<file path="src/rtl/irrigation_controller_pkg.sv">
// Shared definitions for the irrigation mode controller: state encodings, mode codes
// consumed by the 7-segment decoder, moisture levels and counter-width helper.
package irrigation_controller_pkg;

  typedef enum logic [2:0] {
    ST_IDLE      = 3'd0,
    ST_SPRINKLER = 3'd1,
    ST_DRIP      = 3'd2,
    ST_BLOCKED   = 3'd3,
    ST_COOLDOWN  = 3'd4
  } state_t;

  localparam logic [1:0] MODE_IDLE      = 2'b00;
  localparam logic [1:0] MODE_SPRINKLER = 2'b01;
  localparam logic [1:0] MODE_DRIP      = 2'b10;
  localparam logic [1:0] MODE_BLOCKED   = 2'b11;

  localparam logic [1:0] MOIST_VERY_DRY = 2'b00;
  localparam logic [1:0] MOIST_DRY      = 2'b01;
  localparam logic [1:0] MOIST_OK       = 2'b10;
  localparam logic [1:0] MOIST_WET      = 2'b11;

  // A one-value counter still needs a 1-bit register.
  function automatic int cnt_width(input int n);
    return (n < 2) ? 1 : $clog2(n);
  endfunction

  function automatic logic [1:0] mode_of(input state_t s);
    case (s)
      ST_SPRINKLER: return MODE_SPRINKLER;
      ST_DRIP:      return MODE_DRIP;
      ST_BLOCKED:   return MODE_BLOCKED;
      default:      return MODE_IDLE;
    endcase
  endfunction

endpackage

</file>
<file path="src/rtl/irrigation_controller_if.sv">
// Sensor inputs and mode/valve outputs of the irrigation controller.
interface irrigation_controller_if;
  logic       sys_en;
  logic [1:0] moisture;
  logic       temp_high;
  logic       tank_low;
  logic       bit0;
  logic       bit1;
  logic       sprinkler_valve;
  logic       drip_valve;
  logic       busy;

  modport master (
    output sys_en, moisture, temp_high, tank_low,
    input  bit0, bit1, sprinkler_valve, drip_valve, busy
  );

  modport slave (
    input  sys_en, moisture, temp_high, tank_low,
    output bit0, bit1, sprinkler_valve, drip_valve, busy
  );
endinterface

</file>
<file path="src/rtl/irrigation_controller_sync_2ff.sv">
// Two-flop synchronizer, parameterised width, asynchronous active-low reset.
module sync_2ff #(
  parameter int WIDTH = 1
) (
  input  logic             clk,
  input  logic             rst_n,
  input  logic [WIDTH-1:0] d,
  output logic [WIDTH-1:0] q
);
  logic [WIDTH-1:0] meta_reg;
  logic [WIDTH-1:0] sync_reg;

  always_ff @(posedge clk or negedge rst_n) begin
    if (!rst_n) begin
      meta_reg <= '0;
      sync_reg <= '0;
    end else begin
      meta_reg <= d;
      sync_reg <= meta_reg;
    end
  end

  assign q = sync_reg;
endmodule

</file>
<file path="src/rtl/irrigation_controller.sv">
// Irrigation mode controller: picks sprinkler/drip/blocked mode from synchronized sensors.
// Optional post-session COOLDOWN state is built when IRRIG_COOLDOWN_EN is defined.
module irrigation_controller
  import irrigation_controller_pkg::*;
#(
  parameter int WATER_CYCLES    = 16,
  parameter int LOCKOUT_CYCLES  = 8,
  parameter int COOLDOWN_CYCLES = 8
) (
  input  logic                     clk,
  input  logic                     rst_n,
  irrigation_controller_if.slave   io
);
  localparam int WW = cnt_width(WATER_CYCLES);
  localparam int LW = cnt_width(LOCKOUT_CYCLES);
  localparam logic [WW-1:0] WATER_LAST = WW'(WATER_CYCLES - 1);
  localparam logic [LW-1:0] LOCK_LAST  = LW'(LOCKOUT_CYCLES - 1);
`ifdef IRRIG_COOLDOWN_EN
  localparam int CW = cnt_width(COOLDOWN_CYCLES);
  localparam logic [CW-1:0] COOL_LAST  = CW'(COOLDOWN_CYCLES - 1);
  localparam state_t SESSION_END = ST_COOLDOWN;
`else
  localparam state_t SESSION_END = ST_IDLE;
`endif

  logic [3:0] sens_sync;
  logic [1:0] moist_s;
  logic       temp_s;
  logic       tank_s;

  sync_2ff #(.WIDTH(4)) u_sync (
    .clk   (clk),
    .rst_n (rst_n),
    .d     ({io.tank_low, io.temp_high, io.moisture}),
    .q     (sens_sync)
  );

  assign moist_s = sens_sync[1:0];
  assign temp_s  = sens_sync[2];
  assign tank_s  = sens_sync[3];

  state_t          state_reg, state_next;
  logic [WW-1:0]   water_reg, water_next;
  logic [LW-1:0]   lock_reg,  lock_next;
`ifdef IRRIG_COOLDOWN_EN
  logic [CW-1:0]   cool_reg,  cool_next;
`endif
  logic [1:0]      mode_reg;
  logic            spr_reg, drip_reg, busy_reg;

  always_comb begin
    state_next = state_reg;
    water_next = water_reg;
    lock_next  = lock_reg;
`ifdef IRRIG_COOLDOWN_EN
    cool_next  = cool_reg;
`endif
    // A low tank preempts everything except an already running lockout.
    if (tank_s && state_reg != ST_BLOCKED) begin
      state_next = ST_BLOCKED;
      lock_next  = '0;
    end else begin
      case (state_reg)
        ST_BLOCKED: begin
          if (lock_reg < LOCK_LAST)
            lock_next = lock_reg + 1'b1;
          else if (!tank_s)
            state_next = ST_IDLE;
        end
        ST_IDLE: begin
          water_next = '0;
          if (io.sys_en) begin
            if (moist_s == MOIST_VERY_DRY)
              state_next = temp_s ? ST_DRIP : ST_SPRINKLER;
            else if (moist_s == MOIST_DRY)
              state_next = ST_DRIP;
          end
        end
        ST_SPRINKLER, ST_DRIP: begin
          if (!io.sys_en || moist_s[1] || water_reg == WATER_LAST) begin
            state_next = SESSION_END;
`ifdef IRRIG_COOLDOWN_EN
            cool_next  = '0;
`endif
          end else begin
            water_next = water_reg + 1'b1;
          end
        end
`ifdef IRRIG_COOLDOWN_EN
        ST_COOLDOWN: begin
          if (cool_reg == COOL_LAST)
            state_next = ST_IDLE;
          else
            cool_next = cool_reg + 1'b1;
        end
`endif
        default: state_next = ST_IDLE;
      endcase
    end
  end

  // Outputs are registered from the next state so they line up with state_reg.
  always_ff @(posedge clk or negedge rst_n) begin
    if (!rst_n) begin
      state_reg <= ST_IDLE;
      water_reg <= '0;
      lock_reg  <= '0;
`ifdef IRRIG_COOLDOWN_EN
      cool_reg  <= '0;
`endif
      mode_reg  <= MODE_IDLE;
      spr_reg   <= 1'b0;
      drip_reg  <= 1'b0;
      busy_reg  <= 1'b0;
    end else begin
      state_reg <= state_next;
      water_reg <= water_next;
      lock_reg  <= lock_next;
`ifdef IRRIG_COOLDOWN_EN
      cool_reg  <= cool_next;
`endif
      mode_reg  <= mode_of(state_next);
      spr_reg   <= (state_next == ST_SPRINKLER);
      drip_reg  <= (state_next == ST_DRIP);
      busy_reg  <= (state_next == ST_SPRINKLER) || (state_next == ST_DRIP);
    end
  end

  assign io.bit0            = mode_reg[0];
  assign io.bit1            = mode_reg[1];
  assign io.sprinkler_valve = spr_reg;
  assign io.drip_valve      = drip_reg;
  assign io.busy            = busy_reg;
endmodule
</file>
<file path="src/flat_wrapper.sv">
// flat-port wrapper written by rule: the top's interface ports become plain ports
module irrigation_controller_flat import irrigation_controller_pkg::*;
#(
  parameter int WATER_CYCLES    = 16,
  parameter int LOCKOUT_CYCLES  = 8,
  parameter int COOLDOWN_CYCLES = 8
)
  (clk, rst_n, io_sys_en, io_moisture, io_temp_high, io_tank_low, io_bit0, io_bit1, io_sprinkler_valve, io_drip_valve, io_busy);
  irrigation_controller_if io_i ();
  input  logic clk;
  input  logic rst_n;
  input wire logic [$bits(io_i.sys_en)-1:0] io_sys_en;
  input wire logic [$bits(io_i.moisture)-1:0] io_moisture;
  input wire logic [$bits(io_i.temp_high)-1:0] io_temp_high;
  input wire logic [$bits(io_i.tank_low)-1:0] io_tank_low;
  output wire logic [$bits(io_i.bit0)-1:0] io_bit0;
  output wire logic [$bits(io_i.bit1)-1:0] io_bit1;
  output wire logic [$bits(io_i.sprinkler_valve)-1:0] io_sprinkler_valve;
  output wire logic [$bits(io_i.drip_valve)-1:0] io_drip_valve;
  output wire logic [$bits(io_i.busy)-1:0] io_busy;
  assign io_i.sys_en = io_sys_en;
  assign io_i.moisture = io_moisture;
  assign io_i.temp_high = io_temp_high;
  assign io_i.tank_low = io_tank_low;
  assign io_bit0 = io_i.bit0;
  assign io_bit1 = io_i.bit1;
  assign io_sprinkler_valve = io_i.sprinkler_valve;
  assign io_drip_valve = io_i.drip_valve;
  assign io_busy = io_i.busy;
  irrigation_controller #(.WATER_CYCLES(WATER_CYCLES), .LOCKOUT_CYCLES(LOCKOUT_CYCLES), .COOLDOWN_CYCLES(COOLDOWN_CYCLES)) u_core (.clk(clk), .rst_n(rst_n), .io(io_i));
endmodule
</file>
<file path="config.mk">
export PLATFORM = ihp-sg13g2
export DESIGN_NAME = irrigation_controller_flat
export DESIGN_NICKNAME = d
export VERILOG_FILES = /design/src/rtl/irrigation_controller_pkg.sv /design/src/rtl/irrigation_controller_if.sv /design/src/rtl/irrigation_controller_sync_2ff.sv /design/src/rtl/irrigation_controller.sv /design/src/flat_wrapper.sv
export SDC_FILE = /design/constraint.sdc
export NUM_CORES = 1
export LEC_CHECK = 0
export ABC_AREA = 1
export BUFFER_PORTS_ARGS = -buffer_cell sg13g2_buf_2
export CORE_AREA = 25 25 88 91
export CTS_CLUSTER_DIAMETER = 50
export DETAILED_ROUTE_END_ITERATION = 10
export DIE_AREA = 0 0 113 116
export GPL_TIMING_DRIVEN = 1
export SLEW_MARGIN = 20
export SYNTH_ARGS = -nofsm -noshare
export SYNTH_HDL_FRONTEND = slang
export SYNTH_SLANG_ARGS = --single-unit
</file>
<file path="constraint.sdc">
create_clock -name clk -period 0.8 [get_ports clk]
set_input_delay 0.04 -clock clk [delete_from_list [all_inputs] [get_ports clk]]
set_output_delay 0.04 -clock clk [all_outputs]
set_load 0.01 [all_outputs]
</file>
; ---- Yosys cells after proc, flatten, opt, wreduce, memory -nomap -nowiden
; Index checks and enable logic that the tools add are counted.
[totals]
ff_bits = 23
input_bits = 7
word_cells = 51
[classes]
add_sub_neg = 2
magnitude_cmp = 1
eq_ne = 10
mux = 15
n_bitwise = 1
reduce_logical = 13
[ops]
columns = op, count
row1 = $mux W3, 10
row2 = $eq A3 B2 Y1 const B, 4
row3 = $pmux W3 S3, 1
row4 = $pmux W4 S2, 1
row5 = $eq A3 B1 Y1 const B, 2
row6 = $pmux W2 S3, 1
row7 = $reduce_bool A2 Y1, 3
row8 = $add A4 B1 Y4 const B, 1
row9 = $eq A4 B4 Y1 const B, 1
row10 = $mux W4, 1
row11 = $add A3 B1 Y3 const B, 1
row12 = $logic_not A3 Y1, 1
row13 = $logic_or A1 B1 Y1, 3
row14 = $lt A3 B3 Y1 const B, 1
row15 = $ne A3 B2 Y1 const B, 1
row16 = $reduce_and A3 Y1, 1
row17 = $eq A2 B1 Y1 const B, 1
row18 = $logic_not A2 Y1, 1
row19 = $mux W2, 1
row20 = $ne A2 B2 Y1 const B, 1
row21 = $reduce_and A2 Y1, 1
row22 = $reduce_or A2 Y1, 1
row23 = $logic_and A1 B1 Y1, 1
row24 = $logic_not A1 Y1, 1
row25 = $not A1 Y1, 1

; ---- Depth between registers and ports, before layout
; Gate-level depths: netlist (run 1).
[logic_depth]
depth_word = 8
ltp_mapped = 8
mapped_depth_nobuf = 8

; ---- Cells and area by module
; From an unflattened synthesis (run 1), not the netlist that was laid out.
[hier_totals]
cells_unflattened = 84
hier_area_um2 = 1544.0
[by_module_without_submodules]
columns = module, n_inst, cells_each, area_per_inst_um2
row1 = irrigation_controller, 1, 76, 1152.1
row2 = sync_2ff, 1, 8, 391.9

; ---- Worst setup path after synthesis (run 1)
; No wires, ideal clock.
[synth_timing]
path_type = reg-to-reg
startpoint = reg u_core.state_reg[1]
endpoint = reg u_core.busy_reg, in the netlist u_core.io.busy
setup_time_ps = 118
arrival_time_ps = 709
slack_ps = -27
path_stages_with_launch = 8
synth_period_minus_slack_ps = 827
path_cell_list = dfrbpq_1 > nor2_1 > nor2_2 > nand3_1 > nor2b_1 > nor2b_1 > nand2_2 > nand2_2
[synth_between]
elab_chain_cells = 7
elab_cells_between_ends = 18
[synth_rtl]
columns = element, line
row1 = from (decl), irrigation_controller.sv:42  ; state_t state_reg, state_next;
row2 = from (signal assigned), irrigation_controller.sv:116  ; state_reg <= state_next;
row3 = $mux W3, irrigation_controller.sv:75  ; else if (moist_s == MOIST_DRY)
row4 = $mux W3, irrigation_controller.sv:73  ; if (moist_s == MOIST_VERY_DRY)
row5 = $mux W3, irrigation_controller.sv:72  ; if (io.sys_en) begin
row6 = $pmux W3 S3, irrigation_controller.sv:63  ; case (state_reg)
row7 = $mux W3 *, irrigation_controller.sv:59  ; if (tank_s && state_reg != ST_BLOCKED) begin
row8 = $eq A3 B1 Y1 or $eq A3 B2 Y1 (tied branches), irrigation_controller.sv:125  ; busy_reg <= (state_next == ST_SPRINKLER) || (state_next == ST_DRIP);
row9 = $logic_or A1 B1 Y1 *, irrigation_controller.sv:125
row10 = to (signal assigned), irrigation_controller.sv:125
row11 = to (decl), irrigation_controller.sv:49  ; logic spr_reg, drip_reg, busy_reg;
; Mark *: on every way between the ends. The rest lies on a longest branch, timed or not.
; A chain may end at the register's enable or synchronous reset.

; ---- Final worst setup path (run 1)
[layout_timing]
startpoint = reg u_core.water_reg[1]
endpoint = reg u_core.water_reg[1]
[layout_between]
elab_chain_cells = 4
elab_cells_between_ends = 7
[layout_rtl]
columns = element, line
row1 = from (decl), irrigation_controller.sv:43  ; logic [WW-1:0] water_reg, water_next;
row2 = from (signal assigned), irrigation_controller.sv:117  ; water_reg <= water_next;
row3 = "parallel branches: the longest is 4 deep, another holds $add A4 B1 Y4", n/a
; Parallel ways; which one is timed is not known. The select of a mux whose other input is x is not followed.

==> summary.md, run 1 <==
| Metric | Value |
|---|---|
| Max clock buf depth | `2` |
| Syn-to-layout area delta | `32.5%` |
| CP Launch Type | `flip-flop` |
| DR iter-0 viols | `39` |
| CTS H-tree lvls | `2` |
| Unique cell type count in the Yosys netlist | `19` |
| R2r setup slk | `-0.05 ns` |
| CP endpoint kind | `flip-flop` |
| Switch Pwr | `0.870 mW` |
| Outcome | `finished with violations` |
| Crit-path most repeated cell | `nand2_2` |
| CORE AREA | `4010 um^2` |
| Routed Antenna Nets | `0` |
| Syn Nets | `93` |
| Num CTS Buffers | `5` |
| Largest net degree at the start of global routing | `9` |
| Max layer used | `Metal4` |
| Post-route clock period utilization | `106%` |
| Grt total ovfl | `0` |
| DR pass1 iterations | `4` |
| DIE HEIGHT | `116 um` |
| Critical-path top delay cell | `dfrbpq_2` |
| Clock transition at path regs | `0.06 ns` |
| CTS tree | `done` |
| Hold_ws | `0.0718 ns` |
| Routed wl Metal3 | `974 um` |
| RSZ-0062 raised after global routing | `yes` |
| # setup viols final | `9` |
| Pins Over Slew Limit | `0` |
| Vias | `670` |
| Post-Place Cells | `114` |
| Final instance area | `2040 um^2` |
| Critical Path AT | `0.93 ns` |
| Max frequency | `1.18 GHz` |
| Synthesized cell area | `1540 um^2` |
| Seq pwr share | `55.3%` |
| Via density per instance | `5.00` |
| First-pass GRT wire length | `4.12 mm` |
| Crit-path cells | `nand2_2, nor2b_2, nand2_2, nand2_2, a21oi_2, inv_2, nand2_2, nand2_2` |
| Fraction of layout cells with a size suffix above 1 | `42.5%` |
| Post-DP Area | `1770 um^2` |
| Root buf cell | `buf_2` |
| WL/cell | `18.9 um` |
| Hpwl dp | `1.79 mm` |
| I/O pins | `12` |
| WL Metal2 | `1.50 mm` |
| CP peak stage delay | `0.20 ns` |
| Routed wire length | `2.53 mm` |
| Layout Nets | `141` |
| Die Wd | `113 um` |
| Post-synth top cells | `dfrbpq_1 (20), nand2_1 (16), inv_1 (10)` |
| Post-route setup slack | `-0.0488 ns` |
| Non-filler cells in the finished layout | `134` |
| Final TNS setup | `-0.267 ns` |
| Total GRT Usage | `3.04%` |
| Slew margin rel. | `93.9%` |
| Leak Pwr | `133 nW` |
| RD Place Congestion | `0.469` |
| Minimum clock period | `0.849 ns` |
| Max-fanout violation count | `0` |
| Initial core utilization | `38.4%` |
| DRC viols | `0` |
| Post-synthesis sequential area ratio | `63.6%` |
| Number of global-route vias before repair | `682` |
| Hold Path Class | `in -> async` |
| Yosys top cell area share | `63.6%` |
| Hold Violations, Final | `0` |
| Peak supply drop | `14300 uV` |
| Sw Share | `26.8%` |
| Mapped Cells | `86` |
| Power per cell area | `1590 nW/um^2` |
| Main synth FF type | `dfrbpq_1` |
| Combinational fraction of design power | `33.6%` |
| Required @ worst endpoint | `0.88 ns` |
| Syn Area/Cell | `17.9 um^2` |
| Final worst clock skew | `0.00856 ns` |
| Failing checks | `negative setup slack` |
| Core Rows | `17` |
| Max Fanout on Critical Path | `6` |
| DP Worst Slack | `-0.0394 ns` |
| # port buffers | `11` |
| Die area | `13100 um^2` |
| Diode count | `0` |
| Antenna violations before repair | `0` |
| Count leader, synth | `dfrbpq_1` |
| Power Internal | `2.37 mW` |
| Crit Path Class | `reg -> reg` |
| Worst-Margin Slew | `0.153 ns` |
| WL Metal4 | `58 um` |
| Clock sinks | `20` |
| Warnings from Yosys | `1` |
| R2R cell count | `8` |
| Post-synth top area cell | `dfrbpq_1` |
| # Taps | `0` |
| Worst skew pair latency | `0.19 ns` |
| Clock power frac | `11.1%` |
| Synthesis-stage register bit count | `20` |
| Total of max-cap violations | `0` |
| Synth top area cells | `dfrbpq_1 (64%), nand2_1 (7.5%), nand2_2 (4.2%)` |
[per-stage QoR]
stage               utilization [%]  total power [mW]
floorplan                         -              2.30
global placement               44.3              2.67
detailed placement             44.3              2.70
CTS                            50.1              3.20
global route                   50.9              3.44
finish                         50.9              3.24
[cell type report]
| type | count | area, um^2 |
|---|---|---|
| Multi-Input combinational cell | 54 | 553 |
| Timing Repair Buffer | 41 | 363 |
| Clock buffer | 7 | 59.9 |
| Fill cell | 237 | 1970 |
| Sequential cell | 20 | 987 |
| Inverter | 12 | 78.0 |
[worst paths after layout]
path                                      startpoint                        end
max                              u_core.water_reg[1]        u_core.water_reg[1]
min                                            rst_n        u_core.state_reg[1]
max reg2reg                      u_core.water_reg[1]        u_core.water_reg[1]
min reg2reg                u_core.u_sync.meta_reg[0]         u_core.u_sync.q[0]
max in group asynchronous                      rst_n  u_core.u_sync.meta_reg[1]
min in group clk           u_core.u_sync.meta_reg[0]         u_core.u_sync.q[0]
[power groups by stage]
stage               logic (mW)  registers, mW  clock network, mW
floorplan                0.447           1.86                  0
CTS                       1.05           1.78              0.370
global route              1.21           1.81              0.413
finish                    1.09           1.79              0.360
global placement         0.862           1.80                  0
detailed placement       0.883           1.81                  0
[critical path: cells and delay by family (launching register included)]
family | cells | cell delay, ns
AOI/OAI and AO/OA | 1 | 0.11
buffers and inverters | 1 | 0.07
DFF | 1 | 0.20
and+or+nand+nor | 6 | 0.36
[layout by cell type, fill, tap and decap left out, drive strengths merged, types with 3 or more instances in the layout]
cell,n
nor2b,6
a21oi,3
nor2,9
inv,12
nand2,22
dfrbpq,20
dlygate4sd3,4
buf,44
nand3,6
[metal layers]
layer | global-route usage [%] | vias to the layer above
Metal1 | - | 386
Metal2 | 8.02 | 275
Metal3 | 4.48 | 9
Metal4 | 0 | 0
Metal5 | 0 | -
[logic make-up after synthesis]
kind of cell,Yosys count,share of synthesized area [%]
compound gates,6,4.00
xor+xnor,2,1.88
buf+inv,12,4.71
flops,20,63.6
simple gates,46,25.8
[what timing repair did]
action                                  CTS  global route
resized for setup                        15             9
setup buffers                             8             1
endpoints found under the setup margin    7            10
endpoints found under the hold margin     4             0
hold buffers                              4             0
pin swaps                                 9             4
(Power assumes the default switching activity.)
==> inputs of run 2 (changes only) <==
--- a/config.mk
+++ b/config.mk
@@ -12,6 +12,8 @@
 export DETAILED_ROUTE_END_ITERATION = 10
 export DIE_AREA = 0 0 113 116
 export GPL_TIMING_DRIVEN = 1
+export REMOVE_ABC_BUFFERS = 1
+export SKIP_LAST_GASP = 1
 export SLEW_MARGIN = 20
 export SYNTH_ARGS = -nofsm -noshare
 export SYNTH_HDL_FRONTEND = slang
==> run 2 against run 1 <==
Net effect: the run still ends with negative setup slack unresolved; cell area decreased by 1.1%; utilization is 0.54 points lower; routed wire length shrank 2.2%.
==> summary.md, run 2 (synthesized netlist as in run 1, its figures left out) <==
| Metric | Value |
|---|---|
| # port buffers | `11 (unchanged)` |
| First-pass GRT wire length | `4.14 mm (was 4.12 mm)` |
| # Taps | `0 (unchanged)` |
| Routed wl Metal3 | `904 um (was 974 um)` |
| Final worst clock skew | `0.00611 ns (was 0.00856 ns)` |
| DP Worst Slack | `-0.0887 ns (was -0.0394 ns)` |
| WL/cell | `18.8 um (was 18.9 um)` |
| Pins Over Slew Limit | `0 (unchanged)` |
| CP endpoint kind | `flip-flop (unchanged)` |
| DR pass1 iterations | `4 (unchanged)` |
| I/O pins | `12 (unchanged)` |
| Total power | `3.14 mW (was 3.24 mW)` |
| Via density per instance | `5.07 (was 5.00)` |
| Hold Path Class | `in -> async (unchanged)` |
| Routed wire length | `2.48 mm (was 2.53 mm)` |
| Initial core utilization | `38.4% (unchanged)` |
| Hpwl dp | `1.87 mm (was 1.79 mm)` |
| Largest net degree at the start of global routing | `9 (unchanged)` |
| CORE AREA | `4010 um^2 (unchanged)` |
| Syn-to-layout area delta | `31.1% (was 32.5%)` |
| DRC viols | `0 (unchanged)` |
| Critical Path AT | `0.92 ns (was 0.93 ns)` |
| CP startpoint | `u_core.water_reg[0] (was u_core.water_reg[1])` |
| RD Place Congestion | `0.467 (was 0.469)` |
| Worst-Margin Slew | `0.148 ns (was 0.153 ns)` |
| Crit Path Class | `reg -> reg (unchanged)` |
| CTS H-tree lvls | `2 (unchanged)` |
| Vias | `669 (was 670)` |
| Hold_ws | `0.0737 ns (was 0.0718 ns)` |
| Most common cell after layout, fill and taps aside | `buf_1 (unchanged)` |
| FF-to-FF End | `u_core.water_reg[0] (was u_core.water_reg[1])` |
| Required @ worst endpoint | `0.88 ns (about the same)` |
| Outcome | `finished with violations (unchanged)` |
| Clock transition at path regs | `0.06 ns (about the same)` |
| Grt total ovfl | `0 (unchanged)` |
| CP endpoint | `u_core.water_reg[0] (was u_core.water_reg[1])` |
| Number of global-route vias before repair | `694 (was 682)` |
| DIE HEIGHT | `116 um (unchanged)` |
| Post-route clock period utilization | `106% (about the same)` |
| Max Fanout on Critical Path | `6 (unchanged)` |
| Die Wd | `113 um (unchanged)` |
| Post-route setup slack | `-0.0462 ns (was -0.0488 ns)` |
| Core Rows | `17 (unchanged)` |
| Root buf cell | `buf_2 (unchanged)` |
| Worst r2r src | `u_core.water_reg[0] (was u_core.water_reg[1])` |
| R2R cell count | `8 (unchanged)` |
| Max frequency | `1.18 GHz (about the same)` |
| WL Metal4 | `49 um (was 58 um)` |
| DR iter-0 viols | `17 (was 39)` |
| Failing checks | `negative setup slack (unchanged)` |
| Power per cell area | `1560 nW/um^2 (was 1590 nW/um^2)` |
| Fraction of layout cells with a size suffix above 1 | `41.7% (was 42.5%)` |
| Diode count | `0 (unchanged)` |
| Total GRT Usage | `3.01% (was 3.04%)` |
| Max clock buf depth | `2 (unchanged)` |
| Worst skew pair latency | `0.19 ns (about the same)` |
| Total of max-cap violations | `0 (unchanged)` |
| Antenna violations before repair | `0 (unchanged)` |
| Num CTS Buffers | `5 (unchanged)` |
| Layout Nets | `141 (unchanged)` |
| R2r setup slk | `-0.05 ns (about the same)` |
| # fillers | `236 (was 237)` |
| Final core occ | `50.4% (was 50.9%)` |
| Max-fanout violation count | `0 (unchanged)` |
| CTS tree | `done (unchanged)` |
| Routed Antenna Nets | `0 (unchanged)` |
| WL Metal2 | `1.52 mm (was 1.50 mm)` |
| Clock sinks | `20 (unchanged)` |
| # setup viols final | `8 (was 9)` |
| Most frequent cells in the layout | `buf_1 (22), buf_2 (20), nand2_2 (14), dfrbpq_1 (14), inv_1 (9) (was buf_1 (23), buf_2 (21), nand2_2 (16), dfrbpq_1 (16), inv_1 (7))` |
| RSZ-0062 raised after global routing | `yes (unchanged)` |
| Leak Pwr | `134 nW (was 133 nW)` |
| Hold Violations, Final | `0 (unchanged)` |
| CP Launch Type | `flip-flop (unchanged)` |
| Minimum clock period | `0.846 ns (was 0.849 ns)` |
| Die area | `13100 um^2 (unchanged)` |
| Slew margin rel. | `94.1% (was 93.9%)` |
| Max layer used | `Metal4 (unchanged)` |
| Peak supply drop | `9430 uV (was 14300 uV)` |
==> run 2: changes by cell type in the layout (fill, tap and decap cells not counted), moves of 2 or more <==
cell / before / now
dfrbpq_2: 4 / 6
nand2_1: 6 / 8
inv_2: 4 / 2
inv_1: 7 / 9
nand2_2: 16 / 14
dfrbpq_1: 16 / 14
==> run 2: cell type report <==
class	instances	area (um^2)	share of cell area, %
Clock buffer	5	45.4	2.25
Multi-Input combinational cell	54	548	27.1
Sequential cell	20	991	49.1
Inverter	12	74.4	3.68
Timing Repair Buffer	41	361	17.9
==> run 2: worst min-delay path by stage <==
stage	start	to	slack, ns	cells after the start
CTS	rst_n	u_core.state_reg[1]	0.07	1
floorplan	io_moisture[0]	u_core.u_sync.meta_reg[0]	0.07	0
finish	rst_n	u_core.state_reg[1]	0.07	1
global route	rst_n	u_core.state_reg[1]	0.06	1
global placement	io_moisture[0]	u_core.u_sync.meta_reg[0]	0.13	1
detailed placement	io_moisture[0]	u_core.u_sync.meta_reg[0]	0.13	1
==> run 2: where the power goes <==
part	switching, mW	internal [mW]
sequential	0.0844	1.72
combinational	0.537	0.477
clock	0.199	0.124
total	0.820	2.32
==> run 2: critical path, cell delays in order, from the launching register on <==
cell      delay (ns)
dfrbpq_2        0.20
nand2_2         0.06
nor2b_2         0.08
nand2_2         0.09
nand2_2         0.04
a21oi_2         0.10
inv_2           0.06
nand2_1         0.05
nand2_1         0.04
==> run 2: routing by layer <==
metal / up-vias / track usage, %
Metal2: 279 / 8.16
Metal3: 13 / 4.26
Metal1: 377 / -
Metal4: 0 / 0
Metal5: - / 0
==> run 2: stage by stage <==
step                cell area (um^2)  TNS (ns)  std cells
floorplan                       1540   -0.0472         86
global placement                1780    -0.121        115
detailed placement              1780    -0.316        115
CTS                             1980    -0.170        131
global route                    2020    -0.855        132
finish                          2020    -0.243        132
==> run 2: timing repair <==
| item | 4_1_cts | 5_1_grt |
|---|---|---|
| gates cloned | 0 | 0 |
| hold endpoints to repair | 4 | 0 |
| setup endpoints to repair | 9 | 9 |
| hold buffers | 4 | 0 |
| setup buffers | 7 | 1 |
| pin swaps | 4 | 4 |
| gates resized for setup | 12 | 12 |
==> inputs of run 3 (changes only) <==
--- a/config.mk
+++ b/config.mk
@@ -5,14 +5,12 @@
 export SDC_FILE = /design/constraint.sdc
 export NUM_CORES = 1
 export LEC_CHECK = 0
-export ABC_AREA = 1
 export BUFFER_PORTS_ARGS = -buffer_cell sg13g2_buf_2
 export CORE_AREA = 25 25 88 91
 export CTS_CLUSTER_DIAMETER = 50
 export DETAILED_ROUTE_END_ITERATION = 10
 export DIE_AREA = 0 0 113 116
 export GPL_TIMING_DRIVEN = 1
-export REMOVE_ABC_BUFFERS = 1
 export SKIP_LAST_GASP = 1
 export SLEW_MARGIN = 20
 export SYNTH_ARGS = -nofsm -noshare
==> run 3 against run 2 <==
Net effect: non-clock buffer count is 5 lower; highest routed layer unchanged; the run still ends with negative setup slack unresolved; via count down 1.3%; clock-buffer cell count stayed put; maximum frequency is 4.9% higher; hold slack worse by 0.018 ns.
==> summary.md, run 3 <==
| Metric | Value |
|---|---|
| Outcome | `finished with violations (unchanged)` |
| Failing checks | `negative setup slack (unchanged)` |
| Critical Path AT | `0.89 ns (was 0.92 ns)` |
| Crit Path Class | `reg -> reg (unchanged)` |
| Hpwl dp | `1.77 mm (was 1.87 mm)` |
| Peak supply drop | `11500 uV (was 9430 uV)` |
| Synthesized cell area | `1450 um^2 (was 1540 um^2)` |
| WL/cell | `23.3 um (was 18.8 um)` |
| Worst-Margin Slew | `0.224 ns (was 0.148 ns)` |
| DR pass1 iterations | `4 (unchanged)` |
| # port buffers | `11 (unchanged)` |
| Routed Antenna Nets | `0 (unchanged)` |
| Routed wire length | `2.63 mm (was 2.48 mm)` |
| Syn-to-layout area delta | `29.3% (was 31.1%)` |
| Clock sinks | `20 (unchanged)` |
| Syn Nets | `79` |
| Vias | `660 (was 669)` |
| Num CTS Buffers | `5 (unchanged)` |
| R2R cell count | `5 (was 8)` |
| Diode count | `0 (unchanged)` |
| Die Wd | `113 um (unchanged)` |
| Yosys top cell area share | `67.5% (was 63.6%)` |
| Largest net degree at the start of global routing | `9 (unchanged)` |
| Crit-path cells | `buf_8, buf_1, or2_1, nor2_1, nor3_2 (was nand2_2, nor2b_2, nand2_2, nand2_2, a21oi_2, inv_2, nand2_1, nand2_1)` |
| Synth top area cells | `dfrbpq_1 (68%), a21oi_1 (5.0%), nor2_1 (4.0%) (was dfrbpq_1 (64%), nand2_1 (7.5%), nand2_2 (4.2%))` |
| R2r setup slk | `-0.007 ns (was -0.05 ns)` |
| Core Rows | `17 (unchanged)` |
| Total of max-cap violations | `0 (unchanged)` |
| Hold Path Class | `in -> async (unchanged)` |
| Post-synth top cells | `dfrbpq_1 (20), a21oi_1 (8), nor2_1 (8) (was dfrbpq_1 (20), nand2_1 (16), inv_1 (10))` |
| Slew margin rel. | `91.1% (was 94.1%)` |
| CP Launch Type | `flip-flop (unchanged)` |
| WL Metal4 | `143 um (was 49 um)` |
| Minimum clock period | `0.807 ns (was 0.846 ns)` |
| Post-synth top area cell | `dfrbpq_1 (unchanged)` |
| Critical-path top delay cell | `dfrbpq_2 (unchanged)` |
| Mapped Cells | `72 (was 86)` |
| Worst r2r src | `u_core.mode_reg[0] (was u_core.water_reg[0])` |
| Synthesis-stage register bit count | `20 (unchanged)` |
| Final worst clock skew | `0.00598 ns (was 0.00611 ns)` |
| Hold_ws | `0.0557 ns (was 0.0737 ns)` |
| CTS H-tree lvls | `2 (unchanged)` |
| WL Metal2 | `1.39 mm (was 1.52 mm)` |
| CTS tree | `done (unchanged)` |
| Routed wl Metal3 | `1.10 mm (was 904 um)` |
| Layout Nets | `122 (was 141)` |
| I/O pins | `12 (unchanged)` |
| First-pass GRT wire length | `3.72 mm (was 4.14 mm)` |
| Unique cell type count in the Yosys netlist | `18 (was 19)` |
| Leak Pwr | `143 nW (was 134 nW)` |
| Final TNS setup | `-0.0155 ns (was -0.243 ns)` |
| Total GRT Usage | `2.73% (was 3.01%)` |
| Fraction of layout cells with a size suffix above 1 | `31.0% (was 41.7%)` |
| Post-synthesis sequential area ratio | `67.5% (was 63.6%)` |
| Post-Place Cells | `93 (was 115)` |
| Via density per instance | `5.84 (was 5.07)` |
| Seq. cell area | `991 um^2 (unchanged)` |
| Initial core utilization | `36.2% (was 38.4%)` |
| Pins Over Slew Limit | `0 (unchanged)` |
| Max-fanout violation count | `0 (unchanged)` |
| Main synth FF type | `dfrbpq_1 (unchanged)` |
| Grt total ovfl | `0 (unchanged)` |
| Warnings from Yosys | `1 (unchanged)` |
| Power per cell area | `1550 nW/um^2 (was 1560 nW/um^2)` |
| Clock transition at path regs | `0.06 ns (about the same)` |
| Area of the multi-input gates | `481 um^2 (was 548 um^2)` |
| RSZ-0062 raised after global routing | `yes (unchanged)` |
| CP endpoint kind | `flip-flop (unchanged)` |
| Required @ worst endpoint | `0.88 ns (about the same)` |
| Hold Violations, Final | `0 (unchanged)` |
| Non-filler cells in the finished layout | `113 (was 132)` |
| DRC viols | `0 (unchanged)` |
| Post-route clock period utilization | `101% (was 106%)` |
| # fillers | `239 (was 236)` |
| Syn Area/Cell | `20.2 um^2 (was 17.9 um^2)` |
| Crit path buffers/inverters | `2 (was 1)` |
| Max clock buf depth | `2 (unchanged)` |
| FF-to-FF End | `u_core.water_reg[0] (unchanged)` |
| Antenna violations before repair | `0 (unchanged)` |
| Die area | `13100 um^2 (unchanged)` |
| DR iter-0 viols | `116 (was 17)` |
| RD Place Congestion | `0.487 (was 0.467)` |
| CP peak stage delay | `0.21 ns (was 0.20 ns)` |
| Number of global-route vias before repair | `624 (was 694)` |
| Max layer used | `Metal4 (unchanged)` |
| # Taps | `0 (unchanged)` |
| # setup viols final | `3 (was 8)` |
| Most frequent cells in the layout | `buf_2 (18), buf_1 (18), dfrbpq_1 (14) (was buf_1 (22), buf_2 (20), nand2_2 (14), dfrbpq_1 (14), inv_1 (9))` |
| Post-route setup slack | `-0.00652 ns (was -0.0462 ns)` |
| Max Fanout on Critical Path | `4 (was 6)` |
| Count leader, synth | `dfrbpq_1 (unchanged)` |
| Root buf cell | `buf_2 (unchanged)` |
| DIE HEIGHT | `116 um (unchanged)` |
| Delay-heaviest family, CP | `simple AND/OR/NAND/NOR gates (unchanged)` |
| Worst skew pair latency | `0.19 ns (about the same)` |
| Max frequency | `1.24 GHz (was 1.18 GHz)` |
| CORE AREA | `4010 um^2 (unchanged)` |
## run 3: cell types whose count changed after synthesis, sizes merged, moves of 3 or more
cell,previous run,this run
nand2,22,5
a21oi,3,8
nor2b,6,1
inv,12,4
o21ai,2,5
## run 3: worst max-delay path by stage
stage                                    from             endpoint  cells after the start
after floorplan            u_core.mode_reg[0]   u_core.lock_reg[1]                      4
after global placement    u_core.state_reg[1]  u_core.water_reg[1]                      4
after detailed placement  u_core.state_reg[1]  u_core.water_reg[0]                      4
after CTS                 u_core.state_reg[1]   u_core.lock_reg[1]                      4
after global routing      u_core.water_reg[2]  u_core.water_reg[0]                      6
final                      u_core.mode_reg[0]  u_core.water_reg[0]                      5
## run 3: logic make-up (layout without fill, tap and decap cells)
kind of cell | Yosys count | count (layout) | synth area share [%]
AND/OR/NAND/NOR | 31 | 31 | 19.6
AO/OA/AOI/OAI | 17 | 17 | 11.4
flip-flops | 20 | 20 | 67.5
buffers and inverters | 4 | 45 | 1.50
## run 3: power breakdown
group          internal [mW]  total [mW]  switching [mW]
clock network          0.124       0.325           0.201
logic                  0.368       0.788           0.420
registers               1.67        1.79           0.120
total                   2.17        2.91           0.740
## run 3: through the flow
stage | power [mW] | util, % | worst slack, ns | area [um^2]
6_report | 2.91 | 46.8 | -0.00652 | 1880
5_1_grt | 3.06 | 46.8 | -0.0833 | 1880
3_5_place_dp | 2.38 | 40.6 | -0.0116 | 1630
4_1_cts | 2.72 | 43.8 | -0.00814 | 1750
3_3_place_gp | 2.35 | 40.6 | -0.00329 | 1630
2_1_floorplan | 2.13 | - | 0.0356 | 1450
## run 3: layout make-up
type | count | area share [%]
clock buffer | 5 | 2.42
inverter | 4 | 1.16
multi-input combinational | 48 | 25.6
sequential | 20 | 52.8
timing repair buffer | 36 | 18.0
## run 3: what timing repair did
action,in CTS,in global routing
endpoints found under the setup margin,7,12
hold endpoints to repair,4,0
setup buffers,2,9
hold buffers,4,0
pin swaps,1,17
resized for setup,1,14
## run 3: metal layers
| layer | global-route usage [%] | vias to the layer above |
|---|---|---|
| Metal5 | 0 | - |
| Metal1 | - | 348 |
| Metal4 | 0.105 | 0 |
| Metal3 | 4.54 | 20 |
| Metal2 | 6.47 | 292 |
